File: src/rtl/cpu_pkg.sv
// Shared types and constants for the instruction fetch path.
// Holds the fetch FSM encoding, default bus widths and instruction length codes.
package cpu_pkg;

  localparam int unsigned ADDR_W_DEFAULT   = 8;
  localparam int unsigned DATA_W_DEFAULT   = 8;
  localparam int unsigned LONG_BIT_DEFAULT = 7;

  localparam logic [1:0] LEN_1 = 2'd1;
  localparam logic [1:0] LEN_2 = 2'd2;

  typedef enum logic [2:0] {
    StIdle,
    StReqOp,
    StWaitOp,
    StReqImm,
    StWaitImm,
    StHold,
    StDrain
  } fetch_state_t;

endpackage

File: src/rtl/instr_fetch_unit_if.sv
// Bundle of PC, memory-read and decoder handshake signals around the fetch unit.
// master is the fetch unit side; slave is the PC/memory/decoder side.
interface instr_fetch_unit_if #(
  parameter int unsigned ADDR_W = cpu_pkg::ADDR_W_DEFAULT,
  parameter int unsigned DATA_W = cpu_pkg::DATA_W_DEFAULT
) ();

  logic [ADDR_W-1:0] pc_in;
  logic              pc_adv;
  logic [1:0]        pc_step;
  logic              flush;

  logic              mem_req_valid;
  logic              mem_req_ready;
  logic [ADDR_W-1:0] mem_addr;
  logic              mem_rsp_valid;
  logic [DATA_W-1:0] mem_rdata;

  logic              instr_valid;
  logic              instr_ready;
  logic [DATA_W-1:0] instr_opcode;
  logic [DATA_W-1:0] instr_imm;
  logic [ADDR_W-1:0] instr_pc;
  logic [1:0]        instr_len;

  modport master (
    input  pc_in, flush, mem_req_ready, mem_rsp_valid, mem_rdata, instr_ready,
    output pc_adv, pc_step, mem_req_valid, mem_addr,
    output instr_valid, instr_opcode, instr_imm, instr_pc, instr_len
  );

  modport slave (
    output pc_in, flush, mem_req_ready, mem_rsp_valid, mem_rdata, instr_ready,
    input  pc_adv, pc_step, mem_req_valid, mem_addr,
    input  instr_valid, instr_opcode, instr_imm, instr_pc, instr_len
  );

endinterface

File: src/rtl/instr_fetch_unit.sv
// Non-pipelined instruction fetch: reads 1- or 2-byte instructions at pc_in, holds one for the
// decoder and pulses pc_adv on consumption. flush redirects, draining any in-flight read.
module instr_fetch_unit
  import cpu_pkg::*;
#(
  parameter int unsigned ADDR_W   = ADDR_W_DEFAULT,
  parameter int unsigned DATA_W   = DATA_W_DEFAULT,
  parameter int unsigned LONG_BIT = LONG_BIT_DEFAULT
) (
  input logic                clk,
  input logic                reset,
  instr_fetch_unit_if.master bus
);

  fetch_state_t      state_q;
  logic [ADDR_W-1:0] pc_q;
  logic [DATA_W-1:0] opcode_q;
  logic [DATA_W-1:0] imm_q;
  logic [1:0]        len_q;
  logic              consume;

  always_ff @(posedge clk or negedge reset) begin
    if (!reset) begin
      state_q  <= StIdle;
      pc_q     <= '0;
      opcode_q <= '0;
      imm_q    <= '0;
      len_q    <= 2'd0;
    end else begin
      case (state_q)
        StIdle: state_q <= StReqOp;
        StReqOp: begin
          pc_q <= bus.pc_in;
          // An accepted request is outstanding even if flushed; its response must be drained.
          if (bus.mem_req_ready) state_q <= bus.flush ? StDrain : StWaitOp;
        end
        StWaitOp: begin
          if (bus.mem_rsp_valid) begin
            if (bus.flush) begin
              state_q <= StReqOp;
            end else begin
              opcode_q <= bus.mem_rdata;
              if (bus.mem_rdata[LONG_BIT]) begin
                state_q <= StReqImm;
              end else begin
                imm_q   <= '0;
                len_q   <= LEN_1;
                state_q <= StHold;
              end
            end
          end else if (bus.flush) begin
            state_q <= StDrain;
          end
        end
        StReqImm: begin
          if (bus.mem_req_ready) state_q <= bus.flush ? StDrain : StWaitImm;
          else if (bus.flush)    state_q <= StReqOp;
        end
        StWaitImm: begin
          if (bus.mem_rsp_valid) begin
            if (bus.flush) begin
              state_q <= StReqOp;
            end else begin
              imm_q   <= bus.mem_rdata;
              len_q   <= LEN_2;
              state_q <= StHold;
            end
          end else if (bus.flush) begin
            state_q <= StDrain;
          end
        end
        StHold: begin
          if (bus.flush || bus.instr_ready) state_q <= StReqOp;
        end
        StDrain: begin
          if (bus.mem_rsp_valid) state_q <= StReqOp;
        end
        default: state_q <= StIdle;
      endcase
    end
  end

  // A flush in the handshake cycle squashes the instruction, so the PC must not move.
  assign consume = (state_q == StHold) && bus.instr_ready && !bus.flush;

  assign bus.pc_adv        = consume;
  assign bus.pc_step       = consume ? len_q : 2'd0;
  assign bus.mem_req_valid = (state_q == StReqOp) || (state_q == StReqImm);
  assign bus.instr_valid   = (state_q == StHold);
  assign bus.instr_opcode  = opcode_q;
  assign bus.instr_imm     = imm_q;
  assign bus.instr_pc      = pc_q;
  assign bus.instr_len     = len_q;

  always_comb begin
    bus.mem_addr = '0;
    if (state_q == StReqOp) begin
      bus.mem_addr = bus.pc_in;
    end else if (state_q == StReqImm) begin
      bus.mem_addr = pc_q + ADDR_W'(1);
    end
  end

endmodule

File: src/flat_wrapper.sv
// flat-port wrapper written by rule: the top's interface ports become plain ports
module instr_fetch_unit_flat import cpu_pkg::*;
#(
  parameter int unsigned ADDR_W   = ADDR_W_DEFAULT,
  parameter int unsigned DATA_W   = DATA_W_DEFAULT,
  parameter int unsigned LONG_BIT = LONG_BIT_DEFAULT
)
  (clk, reset, bus_pc_in, bus_flush, bus_mem_req_ready, bus_mem_rsp_valid, bus_mem_rdata, bus_instr_ready, bus_pc_adv, bus_pc_step, bus_mem_req_valid, bus_mem_addr, bus_instr_valid, bus_instr_opcode, bus_instr_imm, bus_instr_pc, bus_instr_len);
  instr_fetch_unit_if #(.ADDR_W(ADDR_W), .DATA_W(DATA_W)) bus_i ();
  input logic clk;
  input logic reset;
  input wire logic [$bits(bus_i.pc_in)-1:0] bus_pc_in;
  input wire logic [$bits(bus_i.flush)-1:0] bus_flush;
  input wire logic [$bits(bus_i.mem_req_ready)-1:0] bus_mem_req_ready;
  input wire logic [$bits(bus_i.mem_rsp_valid)-1:0] bus_mem_rsp_valid;
  input wire logic [$bits(bus_i.mem_rdata)-1:0] bus_mem_rdata;
  input wire logic [$bits(bus_i.instr_ready)-1:0] bus_instr_ready;
  output wire logic [$bits(bus_i.pc_adv)-1:0] bus_pc_adv;
  output wire logic [$bits(bus_i.pc_step)-1:0] bus_pc_step;
  output wire logic [$bits(bus_i.mem_req_valid)-1:0] bus_mem_req_valid;
  output wire logic [$bits(bus_i.mem_addr)-1:0] bus_mem_addr;
  output wire logic [$bits(bus_i.instr_valid)-1:0] bus_instr_valid;
  output wire logic [$bits(bus_i.instr_opcode)-1:0] bus_instr_opcode;
  output wire logic [$bits(bus_i.instr_imm)-1:0] bus_instr_imm;
  output wire logic [$bits(bus_i.instr_pc)-1:0] bus_instr_pc;
  output wire logic [$bits(bus_i.instr_len)-1:0] bus_instr_len;
  assign bus_i.pc_in = bus_pc_in;
  assign bus_i.flush = bus_flush;
  assign bus_i.mem_req_ready = bus_mem_req_ready;
  assign bus_i.mem_rsp_valid = bus_mem_rsp_valid;
  assign bus_i.mem_rdata = bus_mem_rdata;
  assign bus_i.instr_ready = bus_instr_ready;
  assign bus_pc_adv = bus_i.pc_adv;
  assign bus_pc_step = bus_i.pc_step;
  assign bus_mem_req_valid = bus_i.mem_req_valid;
  assign bus_mem_addr = bus_i.mem_addr;
  assign bus_instr_valid = bus_i.instr_valid;
  assign bus_instr_opcode = bus_i.instr_opcode;
  assign bus_instr_imm = bus_i.instr_imm;
  assign bus_instr_pc = bus_i.instr_pc;
  assign bus_instr_len = bus_i.instr_len;
  instr_fetch_unit #(.ADDR_W(ADDR_W), .DATA_W(DATA_W), .LONG_BIT(LONG_BIT)) u_core (.clk(clk), .reset(reset), .bus(bus_i));
endmodule
File: config.mk
export PLATFORM = ihp-sg13g2
export DESIGN_NAME = instr_fetch_unit_flat
export DESIGN_NICKNAME = d
export VERILOG_FILES = /design/src/rtl/cpu_pkg.sv /design/src/rtl/instr_fetch_unit_if.sv /design/src/rtl/instr_fetch_unit.sv /design/src/flat_wrapper.sv
export SDC_FILE = /design/constraint.sdc
export NUM_CORES = 1
export LEC_CHECK = 0
export BUFFER_PORTS_ARGS = -buffer_cell sg13g2_buf_2
export CORE_ASPECT_RATIO = 0.75
export CORE_MARGIN = 20
export CORE_UTILIZATION = 42
export CTS_CLUSTER_DIAMETER = 150
export CTS_CLUSTER_SIZE = 7
export DETAILED_ROUTE_END_ITERATION = 6
export PLACE_DENSITY_LB_ADDON = 0.3
export SYNTH_ARGS = -nofsm -noshare
export SYNTH_HDL_FRONTEND = slang
export SYNTH_SLANG_ARGS = --single-unit
File: constraint.sdc
create_clock -name clk -period 2.51 [get_ports clk]
set_input_delay 0.1255 -clock clk [delete_from_list [all_inputs] [get_ports clk]]
set_output_delay 0.1255 -clock clk [all_outputs]
set_load 0.005 [all_outputs]
Word-level counts from Yosys, hierarchy flattened
Index checks and enable logic that the tools add are counted.
{"block": "op_classes", "n_eq_ne": 15, "n_bitwise": 1, "reduce_logical": 10, "n_mux": 29, "addsub": 1}
{"operator": "$mux 8", "count": 7}
{"operator": "$mux 3", "count": 12}
{"operator": "$pmux 3 s7", "count": 1}
{"operator": "$pmux 8 s2", "count": 1}
{"operator": "$mux 2", "count": 7}
{"operator": "$ne 2x2->1 const B", "count": 7}
{"operator": "$eq 3x3->1 const B", "count": 3}
{"operator": "$add 8x1->8 const B", "count": 1}
{"operator": "$eq 3x2->1 const B", "count": 2}
{"operator": "$reduce_and 6->1", "count": 1}
{"operator": "$pmux 2 s2", "count": 1}
{"operator": "$reduce_and 4->1", "count": 1}
{"operator": "$eq 3x1->1 const B", "count": 1}
{"operator": "$logic_not 3->1", "count": 1}
{"operator": "$ne 3x3->1 const B", "count": 1}
{"operator": "$reduce_and 3->1", "count": 1}
{"operator": "$logic_and 1x1->1", "count": 2}
{"operator": "$logic_or 1x1->1", "count": 2}
{"operator": "$ne 2x1->1 const B", "count": 1}
{"operator": "$reduce_bool 2->1", "count": 1}
{"operator": "$logic_not 1->1", "count": 1}
{"operator": "$not 1->1", "count": 1}
{"block": "word_totals", "reg_bits": 29, "output_inout_bits": 39, "elab_cells": 61, "inputBits": 22}

Logic depth before layout (Yosys ltp)
Gate-level depths: netlist of the first run.
{"block": "depth", "word_depth": 4, "ltp_mapped": 6, "mapped_depth_nobuf": 6}

Worst setup path after synthesis of the first run
No wires, ideal clock.
{"block": "synth_path", "path_kind": "reg2reg", "from": "reg u_core.state_q[2]", "to": "reg u_core.state_q[2]", "stages_incl_launch_ff": 6, "setup_slack_ns": 1.564, "period_less_slack_ns": 0.946, "required_ns": 2.388, "n_path_buf": 0, "setup_time_ns": 0.122, "arrival_ns": 0.824, "cell_sequence": "dfrbpq_1 > nor2b_2 > a22oi_1 > nor3_2 > or3_1 > mux2_1"}
{"block": "synth_between", "elab_chain_len": 3, "elab_cells_between_ends": 16, "classes_between": "eq/ne: 10; mux: 4; reduce/logical: 2"}
{"element": "from (decl)", "line_no": "instr_fetch_unit.sv:15", "rtl": "fetch_state_t state_q;"}
{"element": "from (signal assigned)", "line_no": "instr_fetch_unit.sv:24", "rtl": "state_q <= StIdle;"}
{"element": "from (signal assigned)", "line_no": "instr_fetch_unit.sv:31", "rtl": "StIdle: state_q <= StReqOp;"}
{"element": "from (signal assigned)", "line_no": "instr_fetch_unit.sv:35", "rtl": "if (bus.mem_req_ready) state_q <= bus.flush ? StDrain : StWaitOp;"}
{"element": "$eq 3x2->1 (tied with other cells)", "line_no": "instr_fetch_unit.sv:30", "rtl": "case (state_q)"}
{"element": "$ne 3x3->1 (no line) (tied with other cells)"}
{"element": "$reduce_and 4->1 (no line) / $pmux 3 s7 (equally long branches)"}
Several ways; a longest one is shown, not always the timed one.
A chain may end at the register's enable or synchronous reset.

Worst setup path after layout of the first run
{"block": "layout_path", "from": "reg u_core.state_q[1]", "to": "out bus_mem_addr[2]"}
{"block": "layout_between", "elab_chain_len": 3, "elab_cells_between_ends": 4, "classes_between": "eq/ne: 2; mux: 2"}
{"element": "$eq 3x2->1", "line_no": "instr_fetch_unit.sv:99", "rtl": "end else if (state_q == StReqImm) begin"}
{"element": "$mux 8", "line_no": "instr_fetch_unit.sv:99"}
{"element": "$mux 8 (*)", "line_no": "instr_fetch_unit.sv:97", "rtl": "if (state_q == StReqOp) begin"}
{"element": "to (decl)", "line_no": "flat_wrapper.sv:21", "rtl": "output wire logic [$bits(bus_i.mem_addr)-1:0] bus_mem_addr;"}
Every way passes the cells marked *; elsewhere a longest branch is shown, timed or not.

==> flow_summary_export.csv, run 1 <==
group,metric,value,unit
critical_path,crit_required,2.38,ns
clock_tree,numClockSinks,29,
yosys,synth_compound_area_share,12.5,%
timing,worst_pin_slew,0.286,ns
min_path,hold_path_class,"in2reg",
global_routing,grt_pass1_vias,1399,
critical_path,crit_fanout,8,
timing,worst_slew_margin_rel,88.6,%
min_path,min-delay-start,"bus_pc_in[5]",
die,ios,61,
clock_tree,post-cts-setup-buffers,0,
die,start_util,45.6,%
pwr,ir_drop,5.27,mV
drt,ant_nets,0,
critical_path,worstSetupStartpoint,"u_core.state_q[1]$_DFFE_PN0P_",
yosys,synth.distinct_cells,28,
drt,finalWirelength,5870,µm
finish,fillers,324,
yosys,synth-xor-area-share,3.76,%
finish,drive_gt1_share,32.3,%
drt,vias,1295,
yosys,synth_comb_area_leader,"simple AND/OR/NAND/NOR gates",
die,die_h,109,µm
yosys,ys_ff_latch,29,
timing,hold_violations,0,
timing,fin_worst_skew,0.00535,ns
timing,finalCritPeriodShare,56.5,%
finish,nets,250,
die,coreArea,5920,µm²
yosys,yosysTopAreaCell,"dfrbpq_1",
global_routing,overflow,0,
job,max-cap-violations,0,
yosys,synth_mux_area_share,10.1,%
critical_path,endpoint_kind,"primary output",
yosys,netlist.area_leader.share,52.6,%
yosys,synth_nets,175,
clock_tree,clock_latency,0.22,ns
timing,setup_viol,0,
finish,final_cell_mix,"buf_2 (60), dfrbpq_1 (29), inv_1 (21)",
placed_design,portBuffers,60,
yosys,ys_seq_area_share,52.6,%
placed_design,place_hpwl,4700,µm
finish,final_util,57.3,%
pwr,leakage,178,nW
finish,synthToLayoutAreaGrowth,25.6,%
global_routing,antenna_found_initial,0,
clock_tree,cts_root_buf,"buf_4",
yosys,synthSimpleGateAreaFrac,14.8,%
run_status,status,"finished, final reports clean",
pwr,p_per_area,582,nW/µm²
drt,metal2Wirelength,3130,µm
global_routing,grt_pass1_wl,9060,µm
yosys,synth_area,2700,µm²
drt,drtPass1Iterations,4,
drt,drt_iter0_markers,55,
placed_design,gp_congestion,0.543,
drt,metal3_length,2650,µm
drt,drc_errors,0,
finish,diodes,0,
global_routing,grt_max_degree,9,
die,die-area,14500,µm²
timing,clock.fmax,705,MHz
clock_tree,clk_pin_slew,0.04,ns
drt,wl_metal4,93,µm
die,nWellTaps,0,
clock_tree,numCtsBuffers,9,
global_routing,grt_usage,5.77,%
clock_tree,clk_path_buf_depth,2,
timing,drv_fanout,0,
yosys,synthCells,153,
critical_path,critical_path_arrival,1.29,ns
clock_tree,htree_levels,3,
clock_tree,cts_resized,0,
clock_tree,cts_hold_buffers,0,
drt,wire_per_inst,25.7,µm
drt,vias_per_cell,5.66,
die,die_x,133,µm
yosys,netlist_top_cells_area,"dfrbpq_1 (53%), mux2_1 (10%), a22oi_1 (4.4%)",
critical_path,cp-start-kind,"register",
yosys,ys_warn_count,1,
clock_tree,cts_tree,"built",
critical_path,r2r-start,"u_core.state_q[1]$_DFFE_PN0P_",
finish,final_common_cell,"buf_2",
die,std_cell_rows,17,
timing,rsz0062_at_grt,"false",
timing,drv_slew,0,
timing,fin_crit,1.42,ns
timing,setup-tns-final,0,ns
drt,top_layer,"Metal4",
yosys,avgSynthCellArea,17.7,µm²
critical_path,crit_type,"reg2out",
-- critical path: stages (launching register included) --
cell and delay (ns):
dfrbpq_1 0.25, buf_1 0.19, buf_1 0.18, inv_1 0.17, nor2_1 0.09, a21oi_1 0.04, nor2_1 0.07, buf_2 0.09
-- final timing paths --
kind / end / slack (ns) / cells past startpoint
setup / recovery: bus_mem_addr[2] / 1.09 / 7
hold / removal: u_core.bus.instr_pc[5]$_DFFE_PN0P_ / 0.08 / 3
setup reg to reg: u_core.bus.instr_imm[2]$_DFFE_PN0P_ / 1.13 / 7
hold reg to reg: u_core.bus.instr_len[0]$_DFFE_PN0P_ / 0.30 / 2
max in group asynchronous: u_core.state_q[0]$_DFFE_PN0P_ / 1.90 / 3
min in group asynchronous: u_core.bus.instr_imm[1]$_DFFE_PN0P_ / 0.09 / 1
-- per-stage QoR --
step | power, W | worst slack, ns | hold slack (ns) | cell area (µm²) | instances
2_1_floorplan | 0.00143 | 1.56 | 0.221 | 2700 | 153
3_3_place_gp | 0.00173 | 1.22 | 0.289 | 3250 | 217
3_5_place_dp | 0.00175 | 1.17 | 0.294 | 3250 | 217
4_1_cts | 0.00200 | 1.09 | 0.0781 | 3390 | 229
5_1_grt | 0.00210 | 0.983 | 0.0716 | 3390 | 229
6_report | 0.00198 | 1.09 | 0.0844 | 3390 | 229
-- logic make-up (layout without fill, tap and decap cells) --
family / Yosys count / after routing
AOI/OAI and AO/OA: 34 / 34
xor gates and xnor gates: 7 / 7
and+or+nand+nor: 44 / 44
buffers and inverters: 24 / 100
muxes: 15 / 15
DFF: 29 / 29
-- power breakdown --
part           internal [W]  switching [W]  total [W]
sequential         0.000937       0.000116    0.00105
clock              0.000134       0.000112   0.000247
combinational      0.000367       0.000310   0.000677
-- routing by layer --
layer	track usage (%)	up-vias
Metal1	-	697
Metal2	14.4	571
Metal3	9.21	27
Metal4	0.0641	0
Metal5	0	-
-- state kept, by name, indices dropped and copies added (netlist names) --
signal	flops
u_core.bus.instr_imm	8
u_core.bus.instr_opcode	8
u_core.bus.instr_pc	8
u_core.state_q	3
u_core.bus.instr_len	2
-- synth_stat cells --
library cell	count
nand4_1	1
mux2_1	15
nand3_1	2
inv_1	18
a22oi_1	11
nor4_1	1
nor2b_2	2
nor3_2	2
o21ai_1	10
xnor2_1	4
a221oi_1	1
buf_2	3
a21oi_1	11
xor2_1	3
dfrbpq_1	29
buf_8	1
nor3_1	3
nor2b_1	1
buf_4	1
nand2_2	1
and2_1	7
nand2_1	8
or3_1	1
and4_1	1
nand2b_1	3
buf_1	1
a21o_1	1
nor2_1	11
-- area by class of cell --
type                            instances  area [µm²]  area share, %
Clock inverter                          3        16.3          0.481
Sequential cell                        29        1420           41.8
Multi-Input combinational cell        100        1110           32.8
Clock buffer                            9         131           3.85
Inverter                               18        98.0           2.89
Timing Repair Buffer                   70         617           18.2
Power figures use the tool's default switching activity.
==> inputs of run 2 (changes only) <==
- clock period: 2.51 -> 1.2 ns (I/O delays scaled with it)
==> run 2 against run 1 <==
  * First-iteration DRC count increased by 11%
  * Largest power group unchanged
  * Register-to-register slack got worse by 1.0 ns
  * Critical path depth unchanged
  * Sequential power increased by 110%
  * Final area increased by 4.0%
  * Non-clock buffer count increased by 14
  * Die area unchanged
  * Via count increased by 6.6%
  * Critical path type unchanged
  * Sequential cell count unchanged
  * Sequential share of layout area decreased by 1.3 points
  * Clock power increased by 110%
  * Clock skew decreased by 0.00075 ns
==> flow_summary_export.csv, run 2 (synthesis gave the netlist of run 1 again) <==
group,metric,value,unit
run_status,status,"finished, final reports clean",
critical_path,cp_cell_sequence,"nand4_1, buf_2, nor3_2, and2_1, xnor2_1, a21oi_1, buf_2",
critical_path,path_delay_family,"simple AND/OR/NAND/NOR gates",
critical_path,r2r-start,"u_core.state_q[2]$_DFFE_PN0P_",
pwr,p_total,0.00428,W
die,start_util,45.6,%
critical_path,worstSetupEndpoint,"bus_mem_addr[7]",
critical_path,cp-start-kind,"register",
drt,finalWirelength,6190,µm
finish,diodes,0,
timing,finalCritPeriodShare,97.5,%
timing,fin_crit,1.17,ns
finish,fillers,343,
clock_tree,htree_levels,3,
clock_tree,numClockSinks,29,
critical_path,worstSetupStartpoint,"u_core.bus.instr_pc[1]$_DFFE_PN0P_",
drt,drt_iter0_markers,61,
finish,instances_no_fill,243,
critical_path,crit_fanout,4,
placed_design,dp_cells,223,
placed_design,dpl_worst_slack,0.134,ns
finish,drive_gt1_share,36.2,%
pwr,p_per_area,1210,nW/µm²
clock_tree,clk_pin_slew,0.04,ns
global_routing,grt_pass1_vias,1393,
critical_path,critical_path_arrival,1.11,ns
min_path,hold_path_class,"in2reg",
timing,drv_slew,0,
die,nWellTaps,0,
critical_path,r2r-end,"u_core.bus.instr_pc[4]$_DFFE_PN0P_",
clock_tree,cts_tree,"built",
die,die_x,133,µm
critical_path,crit_type,"reg2out",
finish,multi_input_comb_area,1120,µm²
global_routing,grt_pass1_wl,9100,µm
finish,nets,264,
critical_path,critPathSlowestCell,"dfrbpq_2",
die,die_h,109,µm
critical_path,endpoint_kind,"primary output",
pwr,ir_drop,18.9,mV
placed_design,portBuffers,60,
global_routing,overflow,0,
clock_tree,clock_latency,0.21,ns
timing,drv_fanout,0,
clock_tree,numCtsBuffers,9,
drt,drc_errors,0,
timing,fin_worst_skew,0.00460,ns
critical_path,cp_common_cell,"buf_2",
global_routing,grt_max_degree,9,
job,max-cap-violations,0,
clock_tree,cts_hold_buffers,0,
timing,hold_violations,0,
die,std_cell_rows,17,
timing,worst_pin_slew,0.231,ns
global_routing,grt_usage,5.76,%
timing,clock.fmax,855,MHz
drt,vias_per_cell,5.68,
critical_path,worst-r2r-setup-slack,0.12,ns
die,ios,61,
timing,rsz0062_at_grt,"true",
placed_design,gp_congestion,0.541,
placed_design,place_hpwl,4860,µm
drt,wire_per_inst,25.5,µm
timing,hold_ws,0.0146,ns
timing,layout_setup_ws,0.0304,ns
finish,final_cell_mix,"buf_2 (66), dfrbpq_1 (24), inv_1 (20)",
drt,drtPass1Iterations,4,
critical_path,critPathMaxStageDelay,0.20,ns
drt,vias,1380,
global_routing,antenna_found_initial,0,
drt,ant_nets,0,
finish,ff_latch_area,1430,µm²
critical_path,crit_cells,7,
pwr,leakage,166,nW
die,coreArea,5920,µm²
die,die-area,14500,µm²
timing,worst_slew_margin_rel,90.8,%
critical_path,r2r_cells,7,
timing,setup_viol,0,
clock_tree,cts_root_buf,"buf_4",
finish,synthToLayoutAreaGrowth,30.5,%
critical_path,crit_required,1.14,ns
finish,final_common_cell,"buf_2",
critical_path,critPathBufInv,2,
clock_tree,clk_path_buf_depth,2,
-- run 2: how the worst min path moves through the flow --
stage	startpoint	to	cells after the start	slack, ns
finish	bus_pc_in[5]	u_core.bus.instr_pc[5]$_DFFE_PN0P_	3	0.01
global route	bus_pc_in[4]	u_core.bus.instr_pc[4]$_DFFE_PN0P_	3	0.005
CTS	bus_pc_in[5]	u_core.bus.instr_pc[5]$_DFFE_PN0P_	3	0.008
detailed placement	bus_pc_in[5]	u_core.bus.instr_pc[5]$_DFFE_PN0P_	3	0.24
global placement	bus_pc_in[5]	u_core.bus.instr_pc[5]$_DFFE_PN0P_	3	0.23
floorplan	reset	u_core.bus.instr_imm[0]$_DFFE_PN0P_	0	0.16
-- run 2: metal layers --
metal | track usage (%) | vias up | wire (µm)
Metal1 | - | 723 | -
Metal4 | 0 | 0 | 127
Metal2 | 13.6 | 625 | 3260
Metal5 | 0 | - | 0
Metal3 | 9.82 | 32 | 2800
-- run 2: area by class of cell --
class / instances / area share (%)
Clock buffer: 9 / 3.70
Clock inverter: 3 / 0.463
Inverter: 18 / 2.83
Multi-Input combinational cell: 100 / 31.6
Sequential cell: 29 / 40.5
Timing Repair Buffer: 84 / 20.9
-- run 2: what timing repair did --
item / 4_1_cts / 5_1_grt
hold endpoints to repair: 0 / 0
cloned: 0 / 0
setup buffers: 1 / 7
pin swaps: 1 / 4
resized for setup: 4 / 7
endpoints found under the setup margin: 4 / 6
-- run 2: tightest hold or removal path, delay by kind of cell --
kind                   cells  cell delay (ns)
AO/OA/AOI/OAI              1             0.04
buffers and inverters      1             0.06
AND/OR/NAND/NOR            1             0.03
-- run 2: per-stage QoR --
| step | instance area [µm²] | TNS [ns] | util, % |
|---|---|---|---|
| 3_3_place_gp | 3300 | 0 | 55.7 |
| 3_5_place_dp | 3300 | 0 | 55.7 |
| 5_1_grt | 3530 | -0.0807 | 59.6 |
| 4_1_cts | 3460 | -0.0137 | 58.4 |
| 2_1_floorplan | 2700 | 0 | - |
| 6_report | 3530 | 0 | 59.6 |
-- run 2: where the power goes --
| group | switching, W | internal, W |
|---|---|---|
| clock | 0.000231 | 0.000281 |
| sequential | 0.000212 | 0.00197 |
| combinational | 0.000738 | 0.000846 |
| total | 0.00118 | 0.00310 |
==> inputs of run 3 (changes only) <==
- GPL_TIMING_DRIVEN: default -> 0
==> run 3 against run 2 <==
  * Worst hold slack gained 0.0015 ns
  * Register-to-register slack lost 0.03 ns
  * Clock power grew 3%
  * Final area grew 2.7%
  * Sequential share of layout area shrank 1.0 points
  * Maximum frequency grew 1.5%
  * Critical path type unchanged
  * Critical endpoint unchanged
  * Largest power group unchanged
  * Highest routed layer unchanged
==> flow_summary_export.csv, run 3 (synthesis gave the netlist of run 1 again) <==
group,metric,value,unit
global_routing,grt.metal4_usage,0,%
die,die_x,133,µm
pwr,p_int,0.00315,W
finish,final_cell_mix,"buf_2 (66), buf_1 (23), dfrbpq_1 (23)",
timing,rsz0062_at_grt,"true",
timing,fin_worst_skew,0.00613,ns
critical_path,endpoint_kind,"primary output",
global_routing,grt_most_used_layer,"Metal2",
timing,hold_violations,0,
global_routing,grt_max_degree,9,
die,die-area,14500,µm²
die,start_util,45.6,%
die,die_h,109,µm
clock_tree,htree_levels,3,
finish,instances_no_fill,252,
global_routing,grt_util_metal3,9.18,%
critical_path,r2r-end,"u_core.bus.instr_imm[2]$_DFFE_PN0P_",
pwr,clkPwrFrac,12.1,%
clock_tree,numClockSinks,29,
pwr,ir_drop,10.6,mV
placed_design,gp_congestion,0.542,
timing,finalCritPeriodShare,96.1,%
die,nWellTaps,0,
clock_tree,clock_latency,0.22,ns
job,max-cap-violations,0,
drt,wire_per_inst,24.6,µm
pwr,p_sw,0.00118,W
pwr,p_total,0.00433,W
run_status,status,"finished, final reports clean",
die,ios,61,
pwr,switching_share,27.2,%
global_routing,grt_usage,5.89,%
finish,drive_gt1_share,35.7,%
timing,fin_crit,1.15,ns
min_path,hold_path_class,"in2async",
placed_design,portBuffers,60,
die,std_cell_rows,17,
clock_tree,numCtsBuffers,9,
timing,drv_fanout,0,
drt,drtPass1Iterations,4,
global_routing,antenna_found_initial,0,
clock_tree,cts_tree,"built",
critical_path,r2r-start,"u_core.state_q[1]$_DFFE_PN0P_",
global_routing,grt_pass1_wl,9140,µm
critical_path,cp-start-kind,"register",
timing,worst_slew_margin_rel,90.8,%
finish,nets,273,
pwr,p_comb_share,37.2,%
critical_path,crit_type,"reg2out",
placed_design,place_hpwl,4670,µm
finish,fillers,318,
timing,setup_viol,0,
critical_path,critical_path_arrival,1.09,ns
timing,drv_slew,0,
clock_tree,clk_path_buf_depth,2,
placed_design,dp_cells,223,
pwr,power_frac_seq,50.6,%
global_routing,grt_util_metal2,15.1,%
drt,finalWirelength,6200,µm
global_routing,overflow,0,
finish,final_common_cell,"buf_2",
drt,ant_nets,0,
drt,vias,1369,
critical_path,worstSetupStartpoint,"u_core.bus.instr_pc[0]$_DFFE_PN0P_",
die,coreArea,5920,µm²
global_routing,grt_pass1_vias,1387,
finish,synthToLayoutAreaGrowth,34.1,%
drt,drt_iter0_markers,64,
critical_path,r2r_cells,7,
pwr,leakage,166,nW
clock_tree,clk_pin_slew,0.04,ns
pwr,p_per_area,1200,nW/µm²
drt,drc_errors,0,
timing,clock.fmax,868,MHz
clock_tree,cts_root_buf,"buf_4",
finish,diodes,0,
timing,worst_pin_slew,0.232,ns
drt,vias_per_cell,5.43,
critical_path,crit_fanout,5,
timing,setup-tns-final,0,ns
critical_path,worst-r2r-setup-slack,0.09,ns
critical_path,crit_required,1.14,ns
[run 3: worst max path at each step]
| stage | slack (ns) | to |
|---|---|---|
| 6_report | 0.05 | bus_mem_addr[7] |
| 5_1_grt | -0.05 | bus_mem_addr[7] |
| 4_1_cts | 0.003 | bus_pc_step[0] |
| 3_5_place_dp | 0.02 | u_core.state_q[2]$_DFFE_PN0P_ |
| 3_3_place_gp | 0.11 | u_core.state_q[2]$_DFFE_PN0P_ |
| 2_1_floorplan | 0.25 | u_core.state_q[2]$_DFFE_PN0P_ |
[run 3: layout make-up]
| class | count | area, µm² | area share, % |
|---|---|---|---|
| Sequential cell | 29 | 1430 | 39.5 |
| Timing Repair Buffer | 88 | 786 | 21.7 |
| Buffer | 5 | 49.0 | 1.35 |
| Clock buffer | 9 | 131 | 3.60 |
| Multi-Input combinational cell | 100 | 1110 | 30.7 |
| Clock inverter | 3 | 16.3 | 0.450 |
| Inverter | 18 | 99.8 | 2.75 |
[run 3: routing by layer]
layer   vias to the layer above  routed length, µm
Metal1                      740                  -
Metal2                      607               3380
Metal4                        0                113
Metal3                       22               2710
Metal5                        -                  0
[run 3: power by group through the flow]
stage          Clock, W  Sequential [W]  Combinational (W)
2_1_floorplan         0         0.00217           0.000828
3_3_place_gp          0         0.00219            0.00146
3_5_place_dp          0         0.00220            0.00151
4_1_cts        0.000534         0.00221            0.00155
5_1_grt        0.000575         0.00223            0.00179
6_report       0.000526         0.00219            0.00161
[run 3: critical path: stages, from the launching register on]
cell and delay, ns:
dfrbpq_2 0.21, nand4_1 0.11, buf_2 0.11, nor3_2 0.09, and2_1 0.11, xnor2_1 0.09, a21oi_1 0.07, buf_2 0.09
[run 3: what timing repair did]
item                       CTS  global route
setup endpoints to repair   11            31
setup buffers                6            11
gates cloned                 0             0
hold endpoints to repair     1             0
hold buffers                 1             0
gates resized for setup      6             8
pin swaps                    1             6
[run 3: metrics by stage]
step / area [µm²] / hold slack [ns] / worst slack (ns) / utilization (%)
floorplan: 2700 / 0.156 / 0.254 / -
global placement: 3250 / 0.232 / 0.110 / 54.8
detailed placement: 3320 / 0.233 / 0.0199 / 56.1
CTS: 3540 / 0.0111 / 0.00287 / 59.8
global route: 3630 / 0.00702 / -0.0496 / 61.2
finish: 3630 / 0.0162 / 0.0473 / 61.2
